===== config.mk =====
export PLATFORM = asap7
export DESIGN_NAME = word_byte_serializer
export DESIGN_NICKNAME = d
export VERILOG_FILES = /design/src/rtl/word_byte_serializer.sv
export SDC_FILE = /design/constraint.sdc
export NUM_CORES = 1
export LEC_CHECK = 0
export ABC_AREA = 1
export BUFFER_PORTS_ARGS = -buffer_cell BUFx2_ASAP7_75t_R
export CAP_MARGIN = 25
export CORE_ASPECT_RATIO = 1.5
export CORE_MARGIN = 1
export CORE_UTILIZATION = 47
export CORNER = WC
export CTS_CLUSTER_SIZE = 30
export DETAILED_ROUTE_END_ITERATION = 6
export PLACE_DENSITY = 0.68
export SLEW_MARGIN = 20
export SYNTH_ARGS = -nofsm -noshare
export SYNTH_HDL_FRONTEND = slang
export SYNTH_SLANG_ARGS = --single-unit

===== constraint.sdc =====
# times in ps, capacitances in fF
create_clock -name clk -period 440 [get_ports clk]
set_clock_uncertainty 5 [all_clocks]
set_input_delay 88 -clock clk [delete_from_list [all_inputs] [get_ports clk]]
set_output_delay 88 -clock clk [all_outputs]
set_load 1 [all_outputs]

===== src/rtl/word_byte_serializer.sv =====
// Buffers 16-bit words in a FIFO and emits them high byte first as a framed byte stream.
// Optional trailing frame checksum byte: define WORD_BYTE_SERIALIZER_CHECKSUM_EN.
module word_byte_serializer #(
    parameter int unsigned DEPTH       = 4,
    parameter int unsigned FRAME_WORDS = 8
) (
    input  logic                         clk,
    input  logic                         rst,
    input  logic                         in_valid,
    input  logic [15:0]                  in_data,
    output logic                         in_ready,
    output logic                         out_valid,
    output logic [7:0]                   out_data,
    output logic                         out_last,
    input  logic                         out_ready,
    output logic [$clog2(DEPTH+1)-1:0]   fifo_level
);

    localparam int unsigned AW = $clog2(DEPTH);
    localparam int unsigned LW = $clog2(DEPTH + 1);
    localparam int unsigned FW = (FRAME_WORDS > 1) ? $clog2(FRAME_WORDS) : 1;

    typedef enum logic [1:0] {
        IDLE = 2'd0,
        HI   = 2'd1,
`ifdef WORD_BYTE_SERIALIZER_CHECKSUM_EN
        LO   = 2'd2,
        CSUM = 2'd3
`else
        LO   = 2'd2
`endif
    } state_t;

    state_t          state_q, state_d;
    logic [15:0]     mem [DEPTH];
    logic [AW-1:0]   wr_ptr, rd_ptr;
    logic [15:0]     word_q, word_d;
    logic [FW-1:0]   frame_q, frame_d;
    logic            valid_d, last_d;
    logic [7:0]      data_d;
    logic [LW-1:0]   count_d;
    logic            push, pop, load_next, xfer, empty, frame_end;
    logic [15:0]     head;
`ifdef WORD_BYTE_SERIALIZER_CHECKSUM_EN
    logic [7:0]      csum_q, csum_d;
`endif

    assign push      = in_valid && in_ready;
    assign xfer      = out_valid && out_ready;
    assign empty     = (fifo_level == LW'(0));
    assign head      = mem[rd_ptr];
    assign frame_end = (frame_q == FW'(FRAME_WORDS - 1));

    // Next-state and output-register values of the byte sequencer
    always_comb begin
        state_d   = state_q;
        pop       = 1'b0;
        load_next = 1'b0;
        word_d    = word_q;
        valid_d   = out_valid;
        data_d    = out_data;
        last_d    = out_last;
        frame_d   = frame_q;
`ifdef WORD_BYTE_SERIALIZER_CHECKSUM_EN
        csum_d    = csum_q;
`endif
        case (state_q)
            IDLE: load_next = 1'b1;
            HI: if (xfer) begin
                state_d = LO;
                data_d  = word_q[7:0];
`ifdef WORD_BYTE_SERIALIZER_CHECKSUM_EN
                last_d  = 1'b0;
                csum_d  = csum_q ^ word_q[15:8];
`else
                last_d  = frame_end;
`endif
            end
            LO: if (xfer) begin
                frame_d = frame_end ? FW'(0) : frame_q + FW'(1);
`ifdef WORD_BYTE_SERIALIZER_CHECKSUM_EN
                csum_d  = csum_q ^ word_q[7:0];
                if (frame_end) begin
                    state_d = CSUM;
                    data_d  = csum_q ^ word_q[7:0];
                    last_d  = 1'b1;
                end else begin
                    load_next = 1'b1;
                end
`else
                load_next = 1'b1;
`endif
            end
`ifdef WORD_BYTE_SERIALIZER_CHECKSUM_EN
            CSUM: if (xfer) begin
                csum_d    = 8'h00;
                load_next = 1'b1;
            end
`endif
            default: state_d = IDLE;
        endcase

        // Fetch the next word directly so LO->HI streams without a bubble
        if (load_next) begin
            if (!empty) begin
                pop     = 1'b1;
                word_d  = head;
                data_d  = head[15:8];
                last_d  = 1'b0;
                valid_d = 1'b1;
                state_d = HI;
            end else begin
                last_d  = 1'b0;
                valid_d = 1'b0;
                state_d = IDLE;
            end
        end
    end

    always_comb begin
        case ({push, pop})
            2'b10:   count_d = fifo_level + LW'(1);
            2'b01:   count_d = fifo_level - LW'(1);
            default: count_d = fifo_level;
        endcase
    end

    always_ff @(posedge clk) begin
        if (!rst) begin
            state_q    <= IDLE;
            word_q     <= 16'h0000;
            out_valid  <= 1'b0;
            out_data   <= 8'h00;
            out_last   <= 1'b0;
            frame_q    <= FW'(0);
            wr_ptr     <= AW'(0);
            rd_ptr     <= AW'(0);
            fifo_level <= LW'(0);
            in_ready   <= 1'b0;
`ifdef WORD_BYTE_SERIALIZER_CHECKSUM_EN
            csum_q     <= 8'h00;
`endif
        end else begin
            state_q    <= state_d;
            word_q     <= word_d;
            out_valid  <= valid_d;
            out_data   <= data_d;
            out_last   <= last_d;
            frame_q    <= frame_d;
            fifo_level <= count_d;
            in_ready   <= (count_d != LW'(DEPTH));
            if (push) wr_ptr <= wr_ptr + AW'(1);
            if (pop)  rd_ptr <= rd_ptr + AW'(1);
`ifdef WORD_BYTE_SERIALIZER_CHECKSUM_EN
            csum_q     <= csum_d;
`endif
        end
    end

    // Storage array; contents are don't-care after reset since pointers restart
    always_ff @(posedge clk) begin
        if (push) mem[wr_ptr] <= in_data;
    end

endmodule


==> results.yml, run 1 <==
route:
  drtAntennaViolNets: 0
  drt_iter0_markers: 90
  drtPass1Iterations: 4
  vias_per_cell: 6.41
  dr_wl_m4_um: 61
  via_count: 3910
  wl_per_cell_um: 1.75
  drc_errors: 0
  postRouteWirelength_um: 1070
  wl_m2_um: 426
  wl_m3_um: 555
power:
  swShare_pct: 32.5
  powerDensity_nw_per_um2: 14400
  comb_power_share_pct: 40.7
  peakVddDrop_v: 0.00398
  p_total_uw: 989
  power_frac_seq_pct: 43.8
  netSwitchingPower_uw: 321
  p_leak_uw: 0.801
  p_int_uw: 667
  power_frac_clock_pct: 15.5
logic_synthesis:
  synth.most_common_cell: "AO21x1"
  synth_comb_area_leader: "compound AO/OA/AOI/OAI gates"
  yosys.area_share.adder_pct: 0
  yosys.area_share.simple_pct: 18.6
  synth_nets: 488
  ys_top_cells_by_count: "AO21x1 (134), DFFHQNx1 (97), NOR2x1 (57)"
  yosysSeqAreaShare_pct: 45.9
  yosys_warnings: 1
  netlist-cell-type-count: 26
  synth_compound_area_share_pct: 28.9
  ys_ff_latch: 97
  synthesis.instances: 468
  async_flop_share_pct: 0
  netlist.area_leader.share_pct: 45.9
  synthFlopType: "DFFHQNx1"
  yosys-top-cells-area: "DFFHQNx1 (46%), AO21x1 (19%), NOR2x1 (8.1%)"
  syn_avg_cell_area_um2: 0.132
  yosys.area.top_type: "DFFHQNx1"
  synth_xor_area_share_pct: 0.544
  syn_area_um2: 61.6
setup_path:
  critPathCapture: "fifo_level[1]"
  cp_data_arrival_time_ps: 318
  path_max_fanout: 4
  startpoint_type: "flop"
  cp-end-kind: "output pin"
  worstPathRequired_ps: 347
  startpoint: "fifo_level[1]"
  path_class: "flop to output pin"
  r2r_slack_ps: 29
  r2r-start: "state_q[1]"
  rr_worst_depth: 7
clock_network:
  clk_pin_slew_ps: 46
  root_buffer: "BUFx4"
  numCtsBuffers: 9
  cts_setup_buffers: 0
  cts_tree: "built"
  h-tree-depth: 3
  post_cts_resized: 0
  clock_sinks: 97
  cts_buffer_depth: 2
  cts_hold_buf: 0
  clock_latency_ps: 96
place:
  preCtsSetupSlack_ps: 19.9
  dp_hpwl_um: 738
  place_congestion: 0.530
  placed_cell_area_um2: 66.4
  io_buffers: 33
hold_path:
  hold_path_class: "primary input to flop"
timing:
  worst_slew_pin_slew_ps: 133
  rsz0062_at_grt: "false"
  setup_violations: 0
  hold_slack_ps: 19.2
  finalCritPeriodShare_pct: 93.5
  final.min_clock_period_ps: 411
  relSlewSlack_pct: 58.5
  maxSlewViolCount: 0
  setup_slack_ps: 28.8
  final.setup.tns_ps: 0
  finalHoldViolations: 0
  fmax_ghz: 2.43
flow_run:
  drv_cap: 0
global_routing:
  grt_pass1_vias: 3789
  grt_overflow: 0
  grt_max_degree: 34
  grt_util_all_layers_pct: 7.59
  grtUsagem4_pct: 2.11
  grt.busiest_layer: "M2"
  grt_pass1_wl_um: 1780
  grt_use_m2_pct: 16.7
  grt.m3_usage_pct: 15.9
finish:
  fillers: 697
  design_area_um2: 68.9
  layout-drive-gt1-share_pct: 22.6
  area_delta_synth_final_pct: 11.8
  nNetsFinal: 523
  antennaDiodeCount: 0
die:
  dieHeight_um: 16.0
  num_rows: 51
  io_pins: 34
  dieArea_um2: 182
  fp.dieW_um: 11.4
  core_um2: 128
  start_util_pct: 48.2
run_status:
  outcome: "completed"
-- worst min-delay path by stage --
stage                           end  slack, ps        from  cells after the start
after floorplan           wr_ptr[0]         88         rst                      1
after global placement    word_q[3]         92   word_q[3]                      2
after detailed placement  word_q[1]         92   word_q[1]                      2
after CTS                 mem[0][9]         18  in_data[9]                      2
after global routing      mem[0][4]         12  in_data[4]                      2
final                     mem[0][4]         19  in_data[4]                      2
-- critical path, cell delays in order (launching register included) --
cell,delay (ps)
DFFHQNx1,104
BUFx2,55
INVx2,28
BUFx2,34
-- per-stage QoR --
| stage | cells | util [%] |
|---|---|---|
| detailed placement | 594 | 51.9 |
| global route | 610 | 53.9 |
| CTS | 610 | 53.9 |
| global placement | 594 | 51.9 |
| finish | 610 | 53.9 |
| floorplan | 468 | - |
-- power by group through the flow --
stage	clock network, uW	registers [uW]	logic [uW]
2_1_floorplan	0	438	357
3_3_place_gp	0	442	399
3_5_place_dp	0	443	403
4_1_cts	154	433	405
5_1_grt	160	439	425
6_report	153	433	403
-- placed cells by master (no fill, tap or decap) --
cell / n
XOR2x2: 1
NAND2x1: 33
BUFx2: 40
DFFHQNx1: 97
XOR2x1: 1
INVx4: 1
NOR2x2: 2
AO22x1: 1
AND4x1: 2
OAI21x1: 3
BUFx24: 2
NAND2x2: 3
BUFx3: 3
NOR3x1: 3
INVx6: 1
OA21x2: 30
INVx1: 28
INVx2: 3
INVx3: 4
AO21x1: 134
AO32x1: 1
OR3x1: 1
BUFx6f: 2
NAND3x2: 2
BUFx10: 2
BUFx5: 4
AND3x1: 11
AND2x2: 6
BUFx4: 9
AOI21x1: 21
NOR2x1: 57
-- metal layers --
metal,part of all wire [%],vias to the layer above
M6,0,0
M4,5.7,23
M7,0,-
M2,40,2126
M1,-,1628
M5,2.3,0
M3,52,133
-- final cells by class --
| class | instances | area [um2] | area share, % |
|---|---|---|---|
| multi-input combinational | 312 | 29.6 | 43.0 |
| clock inverter | 3 | 0.262 | 0.381 |
| sequential | 97 | 28.3 | 41.0 |
| clock buffer | 13 | 2.20 | 3.20 |
| tap | 102 | 2.97 | 4.32 |
| timing repair buffer | 49 | 3.94 | 5.71 |
| inverter | 34 | 1.63 | 2.37 |
-- cell families (layout without fill, tap and decap cells) --
family | after synthesis | after routing
simple gates | 120 | 120
flops | 97 | 97
compound gates | 190 | 190
xor+xnor | 2 | 2
buf+inv | 59 | 99
-- sequential cells by signal, indices dropped and copies added (netlist names), named ones only --
signal      count
fifo_level      3
frame_q         3
in_ready        1
mem            64
out_data        8
out_last        1
out_valid       1
rd_ptr          2
state_q         2
word_q          8
wr_ptr          2
Power figures use the tool's default switching activity.
==> run 2: changes to the inputs <==
Settings changed: CELL_PAD_IN_SITES_DETAIL_PLACEMENT set to 0, CELL_PAD_IN_SITES_GLOBAL_PLACEMENT set to 1, PLACE_DENSITY 0.68 to 0.81.
==> results.yml, run 2 (synthesized netlist as in run 1, its figures left out) <==
clock_network:
  numCtsBuffers: 9
  clk_pin_slew_ps: 49
  root_buffer: "BUFx4"
  h-tree-depth: 3
  clock_sinks: 97
  cts_setup_buffers: 0
  post_cts_resized: 0
  clock_latency_ps: 98
  cts_hold_buf: 0
  cts_buffer_depth: 2
  cts_tree: "built"
timing:
  final.min_clock_period_ps: 412
  setup_violations: 0
  final.setup.tns_ps: 0
  finalHoldViolations: 0
  finalCritPeriodShare_pct: 93.6
  rsz0062_at_grt: "false"
  relSlewSlack_pct: 58.8
  maxSlewViolCount: 0
  fmax_ghz: 2.43
  hold_slack_ps: 16.0
  worst_slew_pin_slew_ps: 132
setup_path:
  cp-end-kind: "output pin"
  path_class: "flop to output pin"
  worst-path-stages: 3
  critPathBufInv: 3
  cp_data_arrival_time_ps: 319
  startpoint_type: "flop"
  critPathTopFamily: "buffers and inverters"
  cp_common_cell: "BUFx2"
  crit_chain: "BUFx2 > INVx2 > BUFx2"
  cpMaxStageDelayCell: "DFFHQNx1"
  slowest_delay_ps: 105
  worstPathRequired_ps: 347
  r2r_slack_ps: 29
  path_max_fanout: 4
  rr_worst_depth: 7
route:
  wl_per_cell_um: 1.71
  drtPass1Iterations: 4
  drc_errors: 0
  via_count: 3860
  postRouteWirelength_um: 1040
  vias_per_cell: 6.34
  drtAntennaViolNets: 0
  drt_iter0_markers: 80
finish:
  reg_top3: "mem (64), out_data (8), word_q (8)"
  design_area_um2: 68.7
  layout-drive-gt1-share_pct: 22.5
  area_delta_synth_final_pct: 11.4
  layout_commonest_cell: "AO21x1"
  nNetsFinal: 522
  largest_register_ffs: 64
  antennaDiodeCount: 0
  layout_common_cells: "AO21x1 (134), DFFHQNx1 (97), NOR2x1 (57)"
  fillers: 700
  largest-register: "mem"
global_routing:
  grt_use_m2_pct: 15.8
  grt_overflow: 0
  grt.busiest_layer: "M3"
  grtUsagem4_pct: 2.00
  grt.m3_usage_pct: 15.8
  grt_util_all_layers_pct: 7.40
  grt_max_degree: 33
  grt_pass1_vias: 3724
  grt_pass1_wl_um: 1730
die:
  dieArea_um2: 182
  io_pins: 34
  core_um2: 128
  fp.dieW_um: 11.4
  num_rows: 51
  dieHeight_um: 16.0
  start_util_pct: 48.2
power:
  p_total_uw: 964
  p_leak_uw: 0.785
  peakVddDrop_v: 0.00338
  powerDensity_nw_per_um2: 14000
run_status:
  outcome: "completed"
place:
  dp_hpwl_um: 707
  placed_cell_area_um2: 66.3
  io_buffers: 33
  place_congestion: 0.549
flow_run:
  drv_cap: 0
hold_path:
  whs_path_depth: 2
  hold_path_class: "primary input to flop"
==> run 2: worst paths after layout <==
| path | end | start |
|---|---|---|
| setup / recovery | fifo_level[1] | fifo_level[1] |
| hold / removal | mem[3][14] | in_data[14] |
| setup reg to reg | rd_ptr[0] | state_q[1] |
| hold reg to reg | mem[2][2] | mem[2][2] |
==> run 2: metrics by stage <==
stage          util (%)  cells  setup WS (ps)
6_report           53.7    609           28.2
4_1_cts            53.7    609           25.0
3_5_place_dp       51.8    593           18.8
5_1_grt            53.7    609           11.0
2_1_floorplan         -    468           48.3
3_3_place_gp       51.8    593           22.2
==> run 2: power breakdown <==
| part | leakage [uW] | switching (uW) | internal [uW] |
|---|---|---|---|
| registers | 0.292 | 58.3 | 373 |
| logic | 0.457 | 190 | 210 |
| clock network | 0.0366 | 77.0 | 55.0 |
==> run 2: per-layer routing <==
metal  vias up  wire (um)
M5           0         27
M6           0          0
M1        1628          -
M7           -          0
M2        2066        402
M4          31         74
M3         135        537
==> run 2: cell type report <==
class	count	area, um2	share of cell area (%)
tap	102	2.97	4.33
multi-input combinational	312	29.6	43.1
clock inverter	6	1.05	1.53
sequential	97	28.3	41.2
timing repair buffer	48	3.76	5.48
inverter	34	1.63	2.38
clock buffer	10	1.36	1.97
==> run 3: changes to the inputs <==
Settings changed: REMOVE_ABC_BUFFERS set to 1.
==> results.yml, run 3 (synthesized netlist as in run 1, its figures left out) <==
run_status:
  outcome: "completed"
finish:
  instances_no_fill: 608
  design_area_um2: 68.2
  largest_register_ffs: 64
  nNetsFinal: 521
  layout_common_cells: "AO21x1 (134), DFFHQNx1 (97), NOR2x1 (57)"
  layout-drive-gt1-share_pct: 22.3
  area_delta_synth_final_pct: 10.7
  reg_top3: "mem (64), out_data (8), word_q (8)"
  layout_commonest_cell: "AO21x1"
  antennaDiodeCount: 0
  largest-register: "mem"
timing:
  hold_slack_ps: 20.8
  fmax_ghz: 2.44
  finalCritPeriodShare_pct: 93.3
  setup_slack_ps: 29.7
  final.min_clock_period_ps: 410
  maxSlewViolCount: 0
  relSlewSlack_pct: 58.6
  rsz0062_at_grt: "false"
  worst_slew_pin_slew_ps: 132
  finalHoldViolations: 0
  setup_violations: 0
setup_path:
  path_max_fanout: 18
  crit_chain: "INVx2 > OAI21x1 > NAND3x2 > BUFx3 > NOR2x1 > INVx1 > AND3x1"
  critPathBufInv: 3
  startpoint_type: "flop"
  path_class: "flop to flop"
  slowest_delay_ps: 100
  cp_data_arrival_time_ps: 478
  critPathTopFamily: "buffers and inverters"
  r2r-start: "state_q[1]"
  cp-end-kind: "flop"
  cpMaxStageDelayCell: "DFFHQNx1"
  startpoint: "state_q[1]"
  worstPathRequired_ps: 507
place:
  dp_hpwl_um: 722
  io_buffers: 33
  placed_cell_area_um2: 66.3
  preCtsSetupSlack_ps: 19.8
  dp.cells: 592
  place_congestion: 0.518
clock_network:
  root_buffer: "BUFx4"
  numCtsBuffers: 9
  cts_tree: "built"
  clock_latency_ps: 95
  clk_pin_slew_ps: 43
  post_cts_resized: 0
  cts_buffer_depth: 2
  clock_sinks: 97
  cts_setup_buffers: 0
  cts_hold_buf: 0
  h-tree-depth: 3
flow_run:
  drv_cap: 0
die:
  io_pins: 34
  core_um2: 128
  dieHeight_um: 16.0
  fp.dieW_um: 11.4
  start_util_pct: 48.2
  dieArea_um2: 182
  num_rows: 51
global_routing:
  grt_max_degree: 34
  grt_overflow: 0
  grt_pass1_vias: 3771
  grt_util_all_layers_pct: 7.39
  grt_pass1_wl_um: 1720
route:
  postRouteWirelength_um: 1030
  via_count: 3840
  wl_m2_um: 392
  vias_per_cell: 6.32
  wl_per_cell_um: 1.70
  wl_m3_um: 534
  drtAntennaViolNets: 0
  drc_errors: 0
  dr_wl_m4_um: 69
  drt_iter0_markers: 48
  drtPass1Iterations: 3
hold_path:
  hold_path_class: "primary input to flop"
  worstHoldStart: "in_data[4]"
power:
  power_frac_seq_pct: 45.1
  swShare_pct: 32.8
  p_leak_uw: 0.785
  p_total_uw: 959
  powerDensity_nw_per_um2: 14100
  peakVddDrop_v: 0.00356
  p_int_uw: 644
  power_frac_clock_pct: 13.1
  netSwitchingPower_uw: 315
  comb_power_share_pct: 41.8
==> run 3: final timing paths <==
path                            slack (ps)  cells past startpoint   endpoint
worst max register to register          30                      7  rd_ptr[0]
worst min-delay path                    21                      2  mem[0][4]
worst min register to register          92                      2  word_q[5]
worst max-delay path                    30                      7  rd_ptr[0]
==> run 3: power by group through the flow <==
stage          Clock, uW  Sequential [uW]  Combinational (uW)
6_report             126              433                 401
5_1_grt              134              439                 423
4_1_cts              128              434                 403
3_5_place_dp           0              444                 401
3_3_place_gp           0              443                 397
2_1_floorplan          0              445                 332
==> run 3: per-stage QoR <==
stage / util (%) / setup TNS [ps]
after floorplan: - / -2705
after global placement: 51.8 / 0
after detailed placement: 51.8 / 0
after CTS: 53.3 / 0
after global routing: 53.3 / 0
final: 53.3 / 0
==> run 3: layout make-up <==
cell class	instances	area (um2)
flip-flops and latches	97	28.3
inverters	34	1.63
clock inverters	2	0.175
repair buffers	47	3.78
clock buffers	14	1.76
multi-input cells	312	29.6
well taps	102	2.97
fillers	721	59.7
==> run 3: layer usage <==
| layer | vias up | GRT usage (%) | part of all wire (%) |
|---|---|---|---|
| M1 | 1624 | - | - |
| M6 | 0 | 0 | 0 |
| M5 | 0 | 2.80 | 3.3 |
| M7 | - | 0 | 0 |
| M4 | 29 | 1.73 | 6.7 |
| M3 | 147 | 15.7 | 52 |
| M2 | 2040 | 15.6 | 38 |
